[config.mk]
export PLATFORM = asap7
export DESIGN_NAME = mc_wb_ctrl
export DESIGN_NICKNAME = d
export VERILOG_FILES = /design/src/rtl/mc_wb_ctrl.sv
export SDC_FILE = /design/constraint.sdc
export NUM_CORES = 1
export LEC_CHECK = 0
export BUFFER_PORTS_ARGS = -buffer_cell BUFx3_ASAP7_75t_R
export CORE_ASPECT_RATIO = 1.4
export CORE_MARGIN = 1
export CORE_UTILIZATION = 60
export CORNER = TC
export CTS_BUF_LIST = BUFx2_ASAP7_75t_R
export DETAILED_ROUTE_END_ITERATION = 8
export GPL_TIMING_DRIVEN = 0
export HOLD_SLACK_MARGIN = 6.0
export PLACE_DENSITY = 0.85
export SETUP_SLACK_MARGIN = 40.0
export SLEW_MARGIN = 40
export SYNTH_ARGS = -nofsm -noshare
export SYNTH_HDL_FRONTEND = slang
export SYNTH_SLANG_ARGS = --single-unit
[constraint.sdc]
# times in ps, capacitances in fF
create_clock -name clk -period 430 [get_ports clk]
set_input_delay 21.5 -clock clk [delete_from_list [all_inputs] [get_ports clk]]
set_output_delay 21.5 -clock clk [all_outputs]
set_load 1 [all_outputs]
[src/rtl/mc_wb_ctrl.sv]
// mc_wb_ctrl: multi-cycle FETCH/DECODE/EXEC/MEM/WB sequencer for the RISC-V core,
// with data-memory handshake timeout and retired-instruction counter.
module mc_wb_ctrl #(
    parameter int MEM_TIMEOUT = 16
) (
    input  logic        clk,
    input  logic        rst,
    input  logic [6:0]  opcode,
    input  logic        br_take,
    input  logic        mem_ready,
    output logic        PCWr,
    output logic [1:0]  PCSel,
    output logic        IRWr,
    output logic        RFWr,
    output logic [1:0]  WDSel,
    output logic        DMRd,
    output logic        DMWr,
    output logic        illegal,
    output logic        mem_err,
    output logic [31:0] instret,
    output logic [2:0]  state
);
    typedef enum logic [2:0] {S_FETCH = 3'd0, S_DECODE = 3'd1, S_EXEC = 3'd2, S_MEM = 3'd3, S_WB = 3'd4} state_t;
    typedef enum logic [3:0] {C_ILL, C_R, C_I, C_LOAD, C_STORE, C_BR, C_JAL, C_JALR, C_LUI, C_AUIPC} cls_t;
    state_t      state_q, state_d;
    cls_t        cls_q, dec_cls;
    logic [7:0]  wcnt_q, wcnt_d;
    logic [31:0] instret_q;
    logic        retire;
    always_comb begin
        case (opcode)
            7'b0110011: dec_cls = C_R;
            7'b0010011: dec_cls = C_I;
            7'b0000011: dec_cls = C_LOAD;
            7'b0100011: dec_cls = C_STORE;
            7'b1100011: dec_cls = C_BR;
            7'b1101111: dec_cls = C_JAL;
            7'b1100111: dec_cls = C_JALR;
            7'b0110111: dec_cls = C_LUI;
            7'b0010111: dec_cls = C_AUIPC;
            default:    dec_cls = C_ILL;
        endcase
    end
    // Classification is used combinationally in DECODE so illegal can pulse there.
    always_comb begin
        PCWr    = 1'b0;
        PCSel   = 2'b00;
        IRWr    = 1'b0;
        RFWr    = 1'b0;
        WDSel   = 2'b00;
        DMRd    = 1'b0;
        DMWr    = 1'b0;
        illegal = 1'b0;
        mem_err = 1'b0;
        retire  = 1'b0;
        state_d = state_q;
        wcnt_d  = wcnt_q;
        if (!rst) begin
            case (state_q)
                S_FETCH: begin
                    IRWr    = 1'b1;
                    state_d = S_DECODE;
                end
                S_DECODE: begin
                    illegal = dec_cls == C_ILL;
                    PCWr    = dec_cls == C_ILL;
                    state_d = dec_cls == C_ILL ? S_FETCH : S_EXEC;
                end
                S_EXEC: begin
                    PCWr    = cls_q == C_BR;
                    PCSel   = cls_q == C_BR ? {1'b0, br_take} : 2'b00;
                    retire  = cls_q == C_BR;
                    wcnt_d  = 8'd0;
                    state_d = cls_q == C_BR ? S_FETCH :
                              (cls_q == C_LOAD || cls_q == C_STORE) ? S_MEM : S_WB;
                end
                S_MEM: begin
                    DMRd = cls_q == C_LOAD;
                    DMWr = cls_q == C_STORE;
                    if (mem_ready) begin
                        PCWr    = cls_q != C_LOAD;
                        retire  = cls_q != C_LOAD;
                        state_d = cls_q == C_LOAD ? S_WB : S_FETCH;
                    end else begin
                        wcnt_d = wcnt_q + 8'd1;
                        if (wcnt_q == 8'(MEM_TIMEOUT - 1)) begin
                            mem_err = 1'b1;
                            PCWr    = 1'b1;
                            state_d = S_FETCH;
                        end
                    end
                end
                S_WB: begin
                    RFWr    = 1'b1;
                    PCWr    = 1'b1;
                    retire  = 1'b1;
                    WDSel   = cls_q == C_LOAD ? 2'b01 :
                              (cls_q == C_JAL || cls_q == C_JALR) ? 2'b10 :
                              cls_q == C_AUIPC ? 2'b11 : 2'b00;
                    PCSel   = cls_q == C_JAL ? 2'b01 : cls_q == C_JALR ? 2'b10 : 2'b00;
                    state_d = S_FETCH;
                end
                default: state_d = S_FETCH;
            endcase
        end
    end
    always_ff @(posedge clk) begin
        if (rst) begin
            state_q   <= S_FETCH;
            cls_q     <= C_ILL;
            wcnt_q    <= 8'd0;
            instret_q <= 32'd0;
        end else begin
            state_q <= state_d;
            wcnt_q  <= wcnt_d;
            if (state_q == S_DECODE)
                cls_q <= dec_cls;
            if (retire)
                instret_q <= instret_q + 32'd1;
        end
    end
    assign instret = instret_q;
    assign state   = state_q;
endmodule

==> results of run 1 <==
[through the flow]
| step | setup WS, ps | instances | util |
|---|---|---|---|
| 6_report | 53.5 | 504 | 0.733 |
| 5_1_grt | 42.2 | 504 | 0.733 |
| 4_1_cts | 54.4 | 504 | 0.733 |
| 3_5_place_dp | 93.0 | 494 | 0.723 |
| 3_3_place_gp | 94.4 | 494 | 0.723 |
| 2_1_floorplan | 124 | 367 | - |
[kinds of logic (layout without fill, tap and decap cells)]
logic type / after synthesis / after routing
AO/OA/AOI/OAI: 81 / 81
flip-flops: 47 / 47
buffers and inverters: 75 / 140
AND/OR/NAND/NOR: 161 / 161
XOR/XNOR: 3 / 3
[how the worst min path moves through the flow]
| stage | startpoint | to | slack, ps | depth (start not counted) |
|---|---|---|---|---|
| floorplan | opcode[3] | cls_q[0] | 47 | 2 |
| global placement | opcode[3] | cls_q[0] | 66 | 3 |
| detailed placement | opcode[3] | cls_q[0] | 66 | 3 |
| CTS | opcode[5] | cls_q[1] | 8 | 4 |
| global route | opcode[5] | cls_q[1] | 6 | 4 |
| finish | opcode[5] | cls_q[1] | 8 | 4 |
[final cells by class]
cell class	count	area, µm²
Buffer	19	1.55
Clock buffer	5	0.365
Clock inverter	3	0.190
Fill cell	394	18.5
Inverter	56	2.52
Multi-Input combinational cell	245	25.4
Sequential cell	47	13.7
Tap cell	72	2.10
Timing Repair Buffer	57	4.96
[critical path: cells and delay by family, from the launching register on]
family | cells | cell delay [ps]
buffers and inverters | 3 | 78
DFF | 1 | 77
and+or+nand+nor | 3 | 107
AOI/OAI and AO/OA | 1 | 34
[state kept, by name, summed over array words and instances (netlist names)]
name and flops:
cls_q 4, instret 32, state 3, wcnt_q 8
[what timing repair did]
action,CTS,global route
hold buffers,2,0
resized for setup,0,0
hold endpoints to repair,2,0
[Yosys cell counts (2+ instances only)]
master,count
OAI21x1,16
OA211x2,11
OR5x1,15
AND4x1,9
INVx1,53
NOR3x1,5
XOR2x2,2
DFFHQNx1,47
BUFx3,6
AOI21x1,8
AO31x2,3
INVx3,2
OA21x2,13
NAND2x1,7
AND2x2,9
AND3x1,26
OR4x1,23
OR3x1,27
AO21x1,20
OR2x2,13
AND5x1,7
NOR2x1,20
AOI211x1,3
BUFx2,12
AO22x1,3
[routing by layer]
layer,wire (µm),vias up
M1,-,1449
M2,311,1911
M3,525,238
M4,88,33
M5,21,0
M6,0,0
M7,0,-
[power groups by stage]
stage | combinational (W) | sequential (W) | clock, W
6_report | 0.0000224 | 0.000131 | 0.0000567
5_1_grt | 0.0000234 | 0.000131 | 0.0000609
4_1_cts | 0.0000223 | 0.000131 | 0.0000571
3_5_place_dp | 0.0000220 | 0.000137 | 0
3_3_place_gp | 0.0000218 | 0.000137 | 0
2_1_floorplan | 0.0000157 | 0.000137 | 0
==> metrics, run 1 <==
Crit Reg-Reg Endpoint=instret[23]; Post-synth ARST share=0; Netlist cell types=32; Yosys top cell area share=0.317; adder-cell share of the synthesized area=0; Yosys reg bits=47; TNS Setup=0 ps; Final min period=377 ps; Simple-Gate Fraction of Synth Area=0.360; power after layout=0.000210 W; M4 Use GR=0.0393; max_slew headroom=0.652; layout cell share with drive strength beyond 1=0.322; postcts setup bufs=0; RSZ-0062 raised after global routing=false; worst path required time=409 ps; FF-to-FF Start=cls_q[0]; CP max stage delay=77 ps; IO Pins=57; GRT overflow=0; Worst EP arrival=355 ps; Psw=0.0000568 W; vias in the first global route=3450; drt initial violations=49; final worst path period share=0.876; Power Density=4140 mW/mm²; Slew @ Worst Pin=111 ps; global-route wire length before repair=1530 µm; die height=12.0 µm; cell area after layout=50.8 µm²; worst-path cell chain=INVx1 -> OR4x1 -> AO221x1 -> BUFx2 -> AND2x2 -> OR3x1 -> BUFx3; die area=110 µm²; Vias/cell=7.20; ranking of synthesized cells by area=DFFHQNx1, OR3x1, OR4x1; DRC=0; Compound-Gate Fraction of Synth Area=0.217; Pleak=49.7 nW; clock share of power=0.270; CTS tree=done; post-route ant nets=0; Hold WS=8.39 ps; die extent in x=9.17 µm; Fmax achieved=2.66 GHz; Final Slew Violations=0; Syn Inst Count=367; H-tree depth=2; syn_area_per_cell=0.118 µm²; Comb power frac=0.107; Worst setup EP type=output port; Main synth FF type=DFFHQNx1; worst reg-to-reg path cell count=6; Max-Cap Viols=0; area added between synthesis and finish=17.6%; Hold Fails Final Rpt=0; Via Count=3631; grt peak-use layer=M3; crit-path max FO=8; internal power=0.000153 W; most common cell after layout, fill and taps aside=BUFx3; Antenna diodes=0; Net Sw Frac=0.270; most frequent cells in the layout=BUFx3, INVx1, DFFHQNx1, OR3x1, AND3x1; Port Buffers=55; Longest Clk Path Bufs=2; Setup Skew=6.15 ps; 1st-pass router iterations=4; Initial Util=0.624; number of placement rows=36; crit path kind=flip-flop to output port; R2R setup slack=84 ps; Total Routing Usage GR=0.105; Seq pwr share=0.624; TritonCTS Buffers=5; Setup-failing EPs final=0; largest net degree at the start of global routing=15; Hold Path Class=input pin to flip-flop; root buffer cell=BUFx2; Crit-path slowest cell=DFFHQNx1; startpoint types=flip-flop; CTS Sinks=47; CP startpoint=cls_q[2]; XOR/XNOR share of the synthesized area=0.0111; clk slew on worst S/H paths=42 ps; Detail Placement HPWL=731 µm; mapped cell area=43.2 µm²; sequential share of the synthesized area=0.317; GR Util M3=0.245; Synth Net Count=378; largest family of logic cells by synthesized area=simple AND/OR/NAND/NOR gates; total wire length=947 µm; Worst Setup EP=PCWr; outcome=complete, no violations; placed instance area=50.1 µm²; Syn. warnings=1; Worst-Skew Late Latency=58 ps; NumNets Final=442; RD Place Congestion=0.588; DR WL/cell=1.88 µm; Synth area leader=DFFHQNx1; Core ar.=69.3 µm²; GR Util M2=0.196; Max VDD drop=0.00167 V
(Power assumes the default switching activity.)
==> run 2: changes to the inputs <==
--- a/config.mk
+++ b/config.mk
@@ -8,13 +8,13 @@
 export BUFFER_PORTS_ARGS = -buffer_cell BUFx3_ASAP7_75t_R
 export CORE_ASPECT_RATIO = 1.4
 export CORE_MARGIN = 1
-export CORE_UTILIZATION = 60
+export CORE_UTILIZATION = 63
 export CORNER = TC
 export CTS_BUF_LIST = BUFx2_ASAP7_75t_R
 export DETAILED_ROUTE_END_ITERATION = 8
 export GPL_TIMING_DRIVEN = 0
 export HOLD_SLACK_MARGIN = 6.0
-export PLACE_DENSITY = 0.85
+export PLACE_DENSITY = 0.89
 export SETUP_SLACK_MARGIN = 40.0
 export SLEW_MARGIN = 40
 export SYNTH_ARGS = -nofsm -noshare
==> metrics, run 2 (same netlist as run 1, synthesis figures left out) <==
power after layout=0.000211 W; RSZ-0062 raised after global routing=false; Port Buffers=55; Worst EP arrival=353 ps; global-route wire length before repair=1510 µm; number of placement rows=35; setup ws final=55.7 ps; Crit-path slowest cell=DFFHQNx1; Place WS=91.6 ps; IO Pins=57; Worst setup EP type=output port; final worst path period share=0.871; RD Place Congestion=0.542; Via Count=3665; DR WL/cell=1.87 µm; most common cell after layout, fill and taps aside=BUFx3; postcts setup bufs=0; crit-path max FO=8; CTS Sinks=47; Post-Place Cells=492; Total Routing Usage GR=0.110; Vias/cell=7.32; Initial Util=0.656; startpoint types=flip-flop; final cell count without fillers=501; R2R setup slack=84 ps; drt initial violations=55; Pleak=49.7 nW; clk slew on worst S/H paths=42 ps; root buffer cell=BUFx2; worst-path cell chain=INVx1 -> OR4x1 -> AO221x1 -> BUFx2 -> AND2x2 -> OR3x1 -> BUFx3; CTS tree=done; crit path kind=flip-flop to output port; largest net degree at the start of global routing=14; CP max stage delay=76 ps; die height=11.8 µm; Max VDD drop=0.00165 V; max_slew headroom=0.643; DRC=0; post-route ant nets=0; Worst-Skew Late Latency=57 ps; die extent in x=9.00 µm; Slew @ Worst Pin=114 ps; most frequent cells in the layout=BUFx3, INVx1, DFFHQNx1, OR3x1, AND3x1; GRT overflow=0; post_cts resized=0; Hold Path Class=input pin to flip-flop; Final min period=374 ps; Core ar.=65.8 µm²; cell area after layout=50.7 µm²; Max-Cap Viols=0; max FFs per register=32; total wire length=935 µm; outcome=complete, no violations; Setup Skew=6.90 ps; Final Slew Violations=0; layout cell share with drive strength beyond 1=0.320; TritonCTS Buffers=5; H-tree depth=2; Setup-failing EPs final=0; Antenna diodes=0; placed instance area=50.1 µm²; Longest Clk Path Bufs=2; vias in the first global route=3511; Fmax achieved=2.67 GHz; TNS Setup=0 ps; Hold Fails Final Rpt=0; die area=106 µm²; NumNets Final=441; worst path required time=409 ps; 1st-pass router iterations=4; Power Density=4160 mW/mm²; Detail Placement HPWL=734 µm; area added between synthesis and finish=17.3%
==> run 2: repair_timing <==
item | 4_1_cts | 5_1_grt
hold buffers | 1 | 0
endpoints found under the hold margin | 1 | 0
setup endpoints to repair | 0 | 0
==> run 2: final cells by class <==
cell class | instances | area [µm²]
clock buffers | 6 | 0.437
well taps | 70 | 2.04
repair buffers | 56 | 4.88
plain buffers | 19 | 1.55
fillers | 324 | 15.1
flip-flops and latches | 47 | 13.7
clock inverters | 2 | 0.117
multi-input cells | 245 | 25.4
inverters | 56 | 2.52
==> run 2: worst paths after layout <==
path,cells past startpoint,end,startpoint
setup / recovery,7,PCWr,cls_q[2]
hold / removal,4,cls_q[1],opcode[5]
setup reg to reg,6,instret[29],cls_q[0]
hold reg to reg,2,instret[31],instret[31]
==> run 2: per-stage QoR <==
step / util / hold WS, ps
after floorplan: - / 47.4
after global placement: 0.760 / 65.7
after detailed placement: 0.760 / 66.3
after CTS: 0.770 / 9.58
after global routing: 0.770 / 9.48
final: 0.770 / 10.6
==> run 2: critical path: cells and delay by family (launching register included) <==
kind	cells	cell delay, ps
buffers and inverters	3	78
flip-flops	1	76
AO/OA/AOI/OAI	1	34
AND/OR/NAND/NOR	3	107
==> run 2: metal layers <==
metal  vias to the layer above  routed length [µm]  global-route usage
M4                          38                  88              0.0317
M5                           0                  30              0.0284
M6                           0                   0                   0
M3                         238                 518               0.264
M7                           -                   0                   0
M2                        1942                 298               0.202
M1                        1447                   -                   -
==> run 2: where the power goes <==
| group | switching, W | total (W) | internal (W) |
|---|---|---|---|
| clock | 0.0000419 | 0.0000573 | 0.0000154 |
| combinational | 0.0000125 | 0.0000223 | 0.00000971 |
| sequential | 0.00000153 | 0.000131 | 0.000130 |
